### src/rtl/comp_argsel_ctrl.sv
// Argmax/argmin sequencer: streams a list of unsigned operands through one shared
// external greater-than comparator and keeps the running best value and its index.
module comp_argsel_ctrl #(
    parameter int WIDTH = 64,
    parameter int IDX_W = 8
) (
    input  logic             clk,
    input  logic             rst,
    input  logic             start,
    input  logic [IDX_W-1:0] count,
    input  logic             sel_min,
    input  logic             in_valid,
    input  logic [WIDTH-1:0] in_data,
    output logic             in_ready,
    output logic [WIDTH-1:0] cmp_a,
    output logic [WIDTH-1:0] cmp_b,
    input  logic             cmp_gt,
    output logic             busy,
    output logic             done,
    output logic             empty,
    output logic [WIDTH-1:0] best_val,
    output logic [IDX_W-1:0] best_idx
);

    localparam logic [1:0] S_IDLE  = 2'd0;
    localparam logic [1:0] S_FIRST = 2'd1;
    localparam logic [1:0] S_RUN   = 2'd2;
    localparam logic [1:0] S_DONE  = 2'd3;

    localparam logic [IDX_W-1:0] IDX_ONE = {{(IDX_W-1){1'b0}}, 1'b1};

    logic [1:0]       r_state;
    logic [IDX_W-1:0] r_count;
    logic [IDX_W-1:0] r_cnt;
    logic [IDX_W-1:0] r_best_idx;
    logic [WIDTH-1:0] r_best_val;
    logic             r_sel_min;
    logic             r_empty;

    logic             w_run;
    logic             w_hs;
    logic             w_last;

    assign w_run    = (r_state == S_RUN);
    assign in_ready = (r_state == S_FIRST) || w_run;
    assign w_hs     = in_valid & in_ready;
    assign w_last   = (r_cnt == (r_count - IDX_ONE));

    // Operand order is swapped for argmin so the single x_a > x_b cell serves both modes.
    assign cmp_a = !w_run ? '0 : (r_sel_min ? r_best_val : in_data);
    assign cmp_b = !w_run ? '0 : (r_sel_min ? in_data : r_best_val);

    assign busy     = (r_state != S_IDLE);
    assign done     = (r_state == S_DONE);
    assign empty    = done & r_empty;
    assign best_val = r_best_val;
    assign best_idx = r_best_idx;

    always_ff @(posedge clk or posedge rst) begin
        if (rst) begin
            r_state    <= S_IDLE;
            r_count    <= '0;
            r_cnt      <= '0;
            r_best_idx <= '0;
            r_best_val <= '0;
            r_sel_min  <= 1'b0;
            r_empty    <= 1'b0;
        end else begin
            case (r_state)
                S_IDLE: begin
                    if (start) begin
                        r_count   <= count;
                        r_sel_min <= sel_min;
                        r_cnt     <= '0;
                        r_empty   <= (count == '0);
                        if (count == '0) begin
                            r_best_val <= '0;
                            r_best_idx <= '0;
                            r_state    <= S_DONE;
                        end else begin
                            r_state    <= S_FIRST;
                        end
                    end
                end
                S_FIRST: begin
                    if (w_hs) begin
                        r_best_val <= in_data;
                        r_best_idx <= '0;
                        r_cnt      <= IDX_ONE;
                        r_state    <= (r_count == IDX_ONE) ? S_DONE : S_RUN;
                    end
                end
                S_RUN: begin
                    if (w_hs) begin
                        // Strict compare: equal values never replace, so the earliest index wins.
                        if (cmp_gt) begin
                            r_best_val <= in_data;
                            r_best_idx <= r_cnt;
                        end
                        r_cnt <= r_cnt + IDX_ONE;
                        if (w_last) begin
                            r_state <= S_DONE;
                        end
                    end
                end
                default: begin
                    r_state <= S_IDLE;
                end
            endcase
        end
    end

endmodule
### config.mk
export PLATFORM = asap7
export DESIGN_NAME = comp_argsel_ctrl
export DESIGN_NICKNAME = d
export VERILOG_FILES = /design/src/rtl/comp_argsel_ctrl.sv
export SDC_FILE = /design/constraint.sdc
export NUM_CORES = 1
export LEC_CHECK = 0
export ABC_CLOCK_PERIOD_IN_PS = 570
export BUFFER_PORTS_ARGS = -buffer_cell BUFx2_ASAP7_75t_R
export CAP_MARGIN = 20
export CORE_ASPECT_RATIO = 1.75
export CORE_UTILIZATION = 56
export CORNER = TC
export CTS_BUF_LIST = BUFx4_ASAP7_75t_R BUFx8_ASAP7_75t_R
export CTS_CLUSTER_DIAMETER = 50
export DETAILED_ROUTE_END_ITERATION = 10
export GPL_TIMING_DRIVEN = 0
export PLACE_DENSITY = 0.95
export SLEW_MARGIN = 20
export SYNTH_ARGS = -nofsm -noshare
export SYNTH_HDL_FRONTEND = slang
export SYNTH_SLANG_ARGS = --single-unit
### constraint.sdc
# times in ps, capacitances in fF
create_clock -name clk -period 570 [get_ports clk]
set_input_delay 57 -clock clk [delete_from_list [all_inputs] [get_ports clk]]
set_output_delay 57 -clock clk [all_outputs]
set_load 0.5 [all_outputs]
==> run_results.csv, run 1 <==
group,metric,value,unit
detailed_routing,drt_iter0_drc,166,
logic_synthesis,synth-simple-area-share,29.36,%
finish,areaGrowthSynthToFinish,31.44,%
die,dieHeight,19.45,um
global_routing,grt_pass1_vias,8659,
sta,relSlewSlack,62.02,%
die,die-area,232.8,um^2
flow_run,cap_violations,0,
setup_path,worstPathArrival,381,ps
sta,hold_viol_final,0,
run_status,outcome,"complete, no violations",
die,rows,64,
detailed_routing,vias,9394,
place,gp_congestion,0.5784,
logic_synthesis,yosysWarnings,1,
clocking,postCtsSetupBuffers,0,
logic_synthesis,synthTopCellsByCount,"AO21x1, AND2x2, DFFASRHQNx1",
detailed_routing,drt-total-wl,2901,um
clocking,cts-root-buf,"BUFx4",
setup_path,crit_required,513,ps
sta,finalCritPeriodShare,76.77,%
setup_path,cp-start-kind,"flip-flop",
sta,hold_ws,3.859,ps
sta,finalCriticalPeriod,437.6,ps
finish,fillers,924,
logic_synthesis,synth-xor-area-share,1.811,%
clocking,htreeDepth,3,
pwr,p_leak,108.0,nW
clocking,cts_buffers,9,
logic_synthesis,ys_seq_elements,92,
place,post-dp-hpwl,2303,um
setup_path,worstPathMaxFanout,10,
logic_synthesis,ys_async_sr_fraction,100.0,%
die,die_w,11.97,um
logic_synthesis,netlist-cell-type-count,28,
sta,setup_viol,0,
logic_synthesis,synthAdderAreaFrac,0,%
global_routing,overflow,0,
sta,skew,6.034,ps
sta,tightest_slew,121.6,ps
logic_synthesis,synth_area,97.42,um^2
logic_synthesis,synth_comb_area_leader,"simple AND/OR/NAND/NOR gates",
clocking,cts_sinks,92,
finish,drive_above_1_share,49.54,%
min_path,min_path_type,"primary input to async pin",
detailed_routing,dr.pass1.iters,4,
die,placeableCoreArea,171.7,um^2
logic_synthesis,yosys.area.top_type,"DFFASRHQNx1",
global_routing,grt_first_pass_wirelength,4452,um
global_routing,track_usage,14.74,%
pwr,ir_drop,3.327,mV
clocking,clkLatencyLatePin,67,ps
finish,diodes,0,
clocking,cts_resized,0,
logic_synthesis,synth-compound-area-share,23.84,%
clocking,clk_pin_slew,31,ps
sta,rsz0062_at_grt,"false",
logic_synthesis,syn_inst,815,
detailed_routing,ant_nets,0,
finish,fin_nets,1278,
die,io_pins,282,
place,port_buffers,281,
clocking,cts_buffer_depth,2,
sta,drv_slew,0,
logic_synthesis,seq_area_frac_synth,35.80,%
sta,max_freq,2285,MHz
die,initial_utilization,56.74,%
clocking,hold_buffers,0,
logic_synthesis,synth_top_area_share,35.80,%
detailed_routing,viasPerCell,7.047,
logic_synthesis,yosysMostFrequentCell,"AO21x1",
setup_path,worstSetupPathType,"flip-flop to output pin",
detailed_routing,post-route-drc-count,0,
logic_synthesis,syn-mean-instance-area,0.1195,um^2
sta,timing.setup.tns,0,ps
global_routing,grt_max_degree,39,
setup_path,endpoint_kind,"output pin",
logic_synthesis,synth_area_leaders,"DFFASRHQNx1, AO21x1, AND2x2",
pwr,powerDensity,10300,nW/um^2
logic_synthesis,ys.flop_type,"DFFASRHQNx1",
clocking,cts_tree,"done",
detailed_routing,routedWlPerCell,2.176,um
==> logic make-up (layout without fill, tap and decap cells) <==
| group | count (synthesis) | after routing |
|---|---|---|
| buffers and inverters | 156 | 455 |
| xor gates and xnor gates | 11 | 11 |
| and+or+nand+nor | 322 | 322 |
| other | 1 | 92 |
| AOI/OAI and AO/OA | 233 | 233 |
| DFF | 92 | 92 |
==> power by group <==
part	total (mW)	internal, mW	switching [mW]
Combinational	0.916	0.440	0.475
Clock	0.117	0.0474	0.0693
Sequential	0.286	0.238	0.0480
Total	1.32	0.726	0.593
==> layer usage <==
layer	up-vias	GRT usage, %	wire length (um)
M1	3400	-	-
M2	4963	28.39	826
M3	815	32.37	1527
M4	216	4.478	344
M5	0	6.248	201
M6	0	0	0
M7	-	0	0
==> cell type report <==
class / instances / area, um^2 / share of cell area, %
buffer: 71 / 5.190 / 4.053
clock buffer: 12 / 1.371 / 1.070
clock inverter: 4 / 0.3937 / 0.3074
inverter: 85 / 3.747 / 2.926
multi-input combinational: 566 / 53.60 / 41.85
sequential: 92 / 34.88 / 27.23
tap: 128 / 3.732 / 2.915
tie: 92 / 4.024 / 3.142
timing repair buffer: 283 / 21.13 / 16.50
==> final timing paths <==
path                                              start                        to  slack, ps  depth (start not counted)
max in group asynchronous                           rst  best_val[26]$_DFFE_PP0P_        483                          3
worst min-delay path                                rst  best_val[57]$_DFFE_PP0P_          4                          2
worst min register to register  best_idx[6]$_DFFE_PP0P_   best_idx[6]$_DFFE_PP0P_         56                          1
min in group clk                               count[7]    r_count[7]$_DFFE_PP0P_          8                          2
worst max-delay path             r_state[1]$_DFFE_PP0P_                 cmp_a[55]        132                          7
worst max register to register   r_state[1]$_DFFE_PP0P_  best_val[61]$_DFFE_PP0P_        202                          7
==> per-stage QoR <==
step / std cells / util [%] / area (um^2) / setup slack [ps] / total power, mW
floorplan: 906 / - / 101.4 / 254.5 / 0.9415
global placement: 1315 / 73.17 / 125.6 / 180.9 / 1.189
detailed placement: 1317 / 73.56 / 126.3 / 205.3 / 1.199
CTS: 1333 / 74.58 / 128.1 / 136.6 / 1.315
global route: 1333 / 74.58 / 128.1 / 117.8 / 1.366
finish: 1333 / 74.58 / 128.1 / 132.4 / 1.319
==> sequential cells by signal, summed over array words and instances (netlist names) <==
signal,flops
r_sel_min,1
r_count,8
r_state,2
best_idx,8
r_cnt,8
best_val,64
r_empty,1
==> cells in the final DEF (no fill, tap or decap), drive strengths merged <==
cell type,synthesis,layout
AO32,1,1
NAND3,1,1
AND5,1,1
AND3,79,79
DFFASRHQN,92,92
OAI21,10,10
NOR3,1,1
INV,85,89
NOR2,2,2
XNOR2,6,6
OR2,6,6
OA21,11,11
AOI221,1,1
AND4,3,3
NAND2,79,79
BUF,71,366
OR5,5,5
OAI22,1,1
AO21,135,135
TIEHI,1,92
AOI21,6,6
OR4,5,5
AO221,1,1
OA211,67,67
OR3,9,9
AND2,131,131
XOR2,5,5
==> critical path, cell delays in order, from the launching register on <==
cell,delay (ps)
DFFASRHQNx1,58
BUFx2,33
INVx1,31
AND2x2,44
BUFx2,41
BUFx2,38
OA211x2,41
BUFx2,21
Note: power is estimated with default switching activity, not from simulation.
==> run 2, diff against run 1 <==
--- a/config.mk
+++ b/config.mk
@@ -5,17 +5,17 @@
 export SDC_FILE = /design/constraint.sdc
 export NUM_CORES = 1
 export LEC_CHECK = 0
-export ABC_CLOCK_PERIOD_IN_PS = 570
+export ABC_CLOCK_PERIOD_IN_PS = 405
 export BUFFER_PORTS_ARGS = -buffer_cell BUFx2_ASAP7_75t_R
 export CAP_MARGIN = 20
 export CORE_ASPECT_RATIO = 1.75
-export CORE_UTILIZATION = 56
+export CORE_UTILIZATION = 53
 export CORNER = TC
 export CTS_BUF_LIST = BUFx4_ASAP7_75t_R BUFx8_ASAP7_75t_R
 export CTS_CLUSTER_DIAMETER = 50
 export DETAILED_ROUTE_END_ITERATION = 10
 export GPL_TIMING_DRIVEN = 0
-export PLACE_DENSITY = 0.95
+export PLACE_DENSITY = 0.94
 export SLEW_MARGIN = 20
 export SYNTH_ARGS = -nofsm -noshare
 export SYNTH_HDL_FRONTEND = slang
==> constraint.sdc (replaced) <==
# times in ps, capacitances in fF
create_clock -name clk -period 405 [get_ports clk]
set_input_delay 40.5 -clock clk [delete_from_list [all_inputs] [get_ports clk]]
set_output_delay 40.5 -clock clk [all_outputs]
set_load 0.5 [all_outputs]
==> run 2 against run 1 <==
Non-clock buffer count grew 11. Worst hold slack lost 2.0 ps. First-iteration DRC count grew 38%. Sequential share of layout area shrank 0.24 points. Via count shrank 0.38%. Final area grew 0.90%. Critical endpoint is now cmp_a[56].
==> run_results.csv, run 2 (same netlist as run 1, synthesis figures left out) <==
group,metric,value,unit
run_status,outcome,"complete, no violations",
sta,skew,3.965,ps
detailed_routing,post-route-drc-count,0,
detailed_routing,viasPerCell,6.942,
finish,drive_above_1_share,50.08,%
setup_path,cp-start-kind,"flip-flop",
global_routing,track_usage,14.41,%
sta,hold_viol_final,0,
detailed_routing,drt_iter0_drc,229,
detailed_routing,vias,9358,
die,die_w,12.25,um
sta,fin_ws,16.28,ps
setup_path,endpoint_kind,"output pin",
clocking,cts_sinks,92,
pwr,p_leak,109.2,nW
clocking,cts_tree,"done",
clocking,cts_buffer_depth,2,
pwr,ir_drop,5.392,mV
clocking,cts-root-buf,"BUFx4",
sta,setup_viol,0,
place,post-dp-hpwl,2343,um
clocking,htreeDepth,3,
finish,largest_reg_flops,64,
setup_path,worstSetupStartpoint,"r_state[1]$_DFFE_PP0P_",
clocking,cts_buffers,9,
setup_path,regToRegSetupSlack,36,ps
clocking,clkLatencyLatePin,66,ps
setup_path,crit_required,365,ps
sta,drv_slew,0,
die,placeableCoreArea,181.9,um^2
setup_path,worstPathArrival,348,ps
place,pre_cts_ws,45.55,ps
setup_path,worstPathMaxFanout,10,
sta,finalCritPeriodShare,95.98,%
clocking,clk_pin_slew,27,ps
sta,rsz0062_at_grt,"false",
detailed_routing,dr.pass1.iters,6,
pwr,powerDensity,14390,nW/um^2
detailed_routing,m3_length,1530,um
detailed_routing,drt-total-wl,2947,um
place,gp_congestion,0.5933,
die,die-area,244.2,um^2
sta,tightest_slew,119.7,ps
setup_path,r2r-start,"r_state[1]$_DFFE_PP0P_",
detailed_routing,wirelength_m2,815,um
finish,areaGrowthSynthToFinish,32.62,%
finish,final_cell_mix,"BUFx2, AO21x1, AND2x2",
sta,finalCriticalPeriod,388.7,ps
die,rows,66,
finish,fillers,976,
die,initial_utilization,53.57,%
place,port_buffers,281,
detailed_routing,wl_m4,406,um
global_routing,grt_pass1_vias,8851,
sta,relSlewSlack,62.61,%
flow_run,cap_violations,0,
global_routing,grt_first_pass_wirelength,4493,um
detailed_routing,routedWlPerCell,2.186,um
die,dieHeight,19.93,um
finish,diodes,0,
setup_path,worstSetupPathType,"flip-flop to output pin",
min_path,min_path_type,"primary input to async pin",
die,io_pins,282,
finish,final_common_cell,"BUFx2",
global_routing,overflow,0,
finish,fin_nets,1289,
detailed_routing,ant_nets,0,
sta,timing.setup.tns,0,ps
global_routing,grt_max_degree,27,
sta,max_freq,2573,MHz
[run 2: cell types whose count changed in the layout (fill, tap and decap cells not counted), sizes merged]
cell,change
BUF,+12
INV,-1
[run 2: where the power goes]
group	internal (mW)	leakage, nW	switching [mW]
sequential	0.336	14.5	0.0676
combinational	0.623	92.7	0.673
clock	0.0686	2.07	0.0913
[run 2: layout make-up]
class	count	area, um^2	area share (%)
inverter	85	3.762	2.911
buffer	71	5.205	4.028
tap	132	3.849	2.979
clock inverter	3	0.2479	0.1918
clock buffer	13	1.473	1.140
tie	92	4.024	3.114
sequential	92	34.88	26.99
timing repair buffer	294	22.12	17.12
multi-input combinational	566	53.65	41.53
[run 2: critical path, cell delays in order (launching register included)]
cell and delay, ps:
DFFASRHQNx1 58, BUFx2 35, INVx2 23, AND2x4 32, BUFx2 38, BUFx3 34
OA211x2 39, BUFx2 20
[run 2: final timing paths]
check,end,depth (start not counted)
max,cmp_a[56],7
min,best_val[43]$_DFFE_PP0P_,3
max reg2reg,best_val[57]$_DFFE_PP0P_,7
min reg2reg,best_idx[2]$_DFFE_PP0P_,1
max in group asynchronous,r_count[3]$_DFFE_PP0P_,5
min in group clk,best_val[35]$_DFFE_PP0P_,3
[run 2: layer usage]
layer  vias up  track usage [%]  share of wire (%)
M1        3422                -                  -
M2        4859            27.88                 28
M3         875            31.73                 52
M4         200            4.986                 14
M5           2            5.341                6.6
M6           0                0                  0
M7           -                0                  0
[run 2: stage by stage]
stage	instances	hold WS, ps	util [%]	power (mW)	instance area [um^2]
after detailed placement	1322	56.37	69.65	1.694	126.7
after CTS	1348	1.338	71.04	1.855	129.2
after global routing	1348	0.1142	71.04	1.930	129.2
final	1348	1.847	71.04	1.859	129.2
after global placement	1319	56.53	69.14	1.672	125.7
after floorplan	906	51.17	-	1.325	101.4
[run 2: timing repair]
item / 4_1_cts / 5_1_grt
setup endpoints to repair: 23 / 10
hold endpoints to repair: 28 / 0
setup buffers: 0 / 0
hold buffers: 10 / 0
resized for setup: 2 / 1
==> run 3, diff against run 2 <==
--- a/config.mk
+++ b/config.mk
@@ -15,7 +15,7 @@
 export CTS_CLUSTER_DIAMETER = 50
 export DETAILED_ROUTE_END_ITERATION = 10
 export GPL_TIMING_DRIVEN = 0
-export PLACE_DENSITY = 0.94
+export PLACE_DENSITY = 0.85
 export SLEW_MARGIN = 20
 export SYNTH_ARGS = -nofsm -noshare
 export SYNTH_HDL_FRONTEND = slang
==> run 3 against run 2 <==
Utilization shrank 0.27 points. Flip-flop and latch count did not move. Sequential share of layout area increased by 0.10 points. Global-route usage is 0.39 points lower. Fmax is 2.4% higher. Worst hold slack improved by 2.5 ps. Critical path type unchanged. Via count down 0.49%. Combinational power about the same. Critical path depth decreased by 1. Wire length down 1.4%. Largest cell class unchanged. Register-to-register slack improved by 3 ps. Clock-buffer cell count stayed put.
==> run_results.csv, run 3 (same netlist as run 1, synthesis figures left out) <==
group,metric,value,unit
sta,timing.setup.tns,0,ps
setup_path,slowest_stage,"DFFASRHQNx1",
clocking,clk_pin_slew,28,ps
finish,fin_nets,1287,
die,io_pins,282,
setup_path,worstPathMaxFanout,19,
global_routing,overflow,0,
global_routing,grt_first_pass_wirelength,4383,um
die,initial_utilization,53.57,%
setup_path,worstPathArrival,339,ps
global_routing,grt_max_degree,36,
setup_path,crit_required,365,ps
sta,finalCriticalPeriod,379.5,ps
detailed_routing,routedWlPerCell,2.161,um
place,port_buffers,281,
clocking,htreeDepth,3,
pwr,finalPower,1.842,mW
clocking,cts_tree,"done",
run_status,outcome,"complete, no violations",
finish,final_common_cell,"BUFx2",
sta,relSlewSlack,61.54,%
die,die_w,12.25,um
pwr,p_leak,108.5,nW
sta,hold_viol_final,0,
pwr,ir_drop,4.820,mV
sta,rsz0062_at_grt,"false",
finish,drive_above_1_share,49.88,%
finish,final_cell_mix,"BUFx2, AO21x1, AND2x2",
place,gp_congestion,0.5756,
detailed_routing,post-route-drc-count,0,
sta,max_freq,2635,MHz
sta,drv_slew,0,
finish,diodes,0,
clocking,cts_buffer_depth,2,
detailed_routing,viasPerCell,6.923,
die,rows,66,
flow_run,cap_violations,0,
clocking,cts_sinks,92,
setup_path,regToRegSetupSlack,40,ps
min_path,min_path_type,"primary input to flip-flop",
detailed_routing,ant_nets,0,
clocking,postCtsSetupBuffers,0,
detailed_routing,drt-total-wl,2907,um
detailed_routing,dr.pass1.iters,4,
setup_path,critical_path.top_delay_family,"buffers and inverters",
detailed_routing,vias,9312,
finish,largest_reg_flops,64,
sta,setup_viol,0,
setup_path,endpoint_kind,"output pin",
setup_path,crit_buf_inv,4,
finish,areaGrowthSynthToFinish,32.12,%
clocking,cts_buffers,9,
setup_path,cp-start-kind,"flip-flop",
clocking,cts-root-buf,"BUFx4",
setup_path,critPathMostFrequentCell,"BUFx2",
global_routing,track_usage,14.03,%
place,post-dp-hpwl,2311,um
sta,tightest_slew,123.1,ps
setup_path,worstSetupPathType,"flip-flop to output pin",
global_routing,grt_pass1_vias,8704,
setup_path,worstPathCellList,"BUFx2, INVx1, AND2x4, BUFx2, OA211x2, BUFx2",
setup_path,critical_path.max_stage_delay,57,ps
detailed_routing,drt_iter0_drc,185,
die,placeableCoreArea,181.9,um^2
clocking,clkLatencyLatePin,65,ps
die,die-area,244.2,um^2
sta,skew,4.356,ps
die,dieHeight,19.93,um
pwr,powerDensity,14310,nW/um^2
sta,finalCritPeriodShare,93.71,%
## run 3: changes by cell type in the layout (fill, tap and decap cells not counted), sizes merged
cell  delta
INV      -1
BUF      -2
## run 3: repair_timing
item | in CTS | in global routing
endpoints found under the setup margin | 52 | 34
gates resized for setup | 0 | 1
pin swaps | 0 | 0
hold endpoints to repair | 36 | 0
hold buffers | 10 | 0
## run 3: worst register-to-register path, delay by kind of cell, from the launching register on
family                 cells  stage delay [ps]
AO/OA/AOI/OAI              3              123
buffers and inverters      2               87
AND/OR/NAND/NOR            2               80
flip-flops                 1               57
## run 3: final cells by class
class,instances,area (um^2)
repair buffers,293,21.86
well taps,132,3.849
plain buffers,70,5.118
clock inverters,2,0.1166
flip-flops and latches,92,34.88
fillers,1093,53.16
tie cells,92,4.024
inverters,85,3.747
multi-input cells,566,53.65
clock buffers,13,1.473
## run 3: final timing paths
| path | startpoint | to | cells past startpoint |
|---|---|---|---|
| max in group asynchronous | rst | best_val[29]$_DFFE_PP0P_ | 4 |
| min | in_data[15] | best_val[15]$_DFFE_PP0P_ | 3 |
| min in group asynchronous | rst | best_val[44]$_DFFE_PP0P_ | 3 |
| max | r_state[1]$_DFFE_PP0P_ | cmp_a[62] | 6 |
| min reg2reg | best_idx[3]$_DFFE_PP0P_ | best_idx[3]$_DFFE_PP0P_ | 1 |
| max reg2reg | r_state[1]$_DFFE_PP0P_ | best_val[55]$_DFFE_PP0P_ | 7 |
## run 3: stage by stage
step                      util (%)  std cells  hold slack (ps)  worst slack, ps  cell area [um^2]
after floorplan                  -        906            51.17            89.53             101.4
after global placement       69.14       1319            56.36            31.93             125.7
after detailed placement     69.50       1321            56.89            45.03             126.4
after CTS                    70.74       1345            2.706            5.973             128.7
after global routing         70.77       1345            1.744            14.63             128.7
final                        70.77       1345            4.380            25.47             128.7
## run 3: layer usage
metal	vias to the layer above	global-route usage, %	routed length [um]
M2	4955	27.29	834
M1	3417	-	-
M3	749	31.39	1521
M7	-	0	0
M6	0	0	0
M4	191	4.412	356
M5	0	4.753	194
## run 3: where the power goes
group | switching (mW) | leakage, nW | total [mW] | internal [mW]
registers | 0.0668 | 14.5 | 0.402 | 0.336
clock network | 0.0870 | 1.89 | 0.153 | 0.0665
logic | 0.666 | 92.1 | 1.29 | 0.620
total | 0.819 | 108 | 1.84 | 1.02
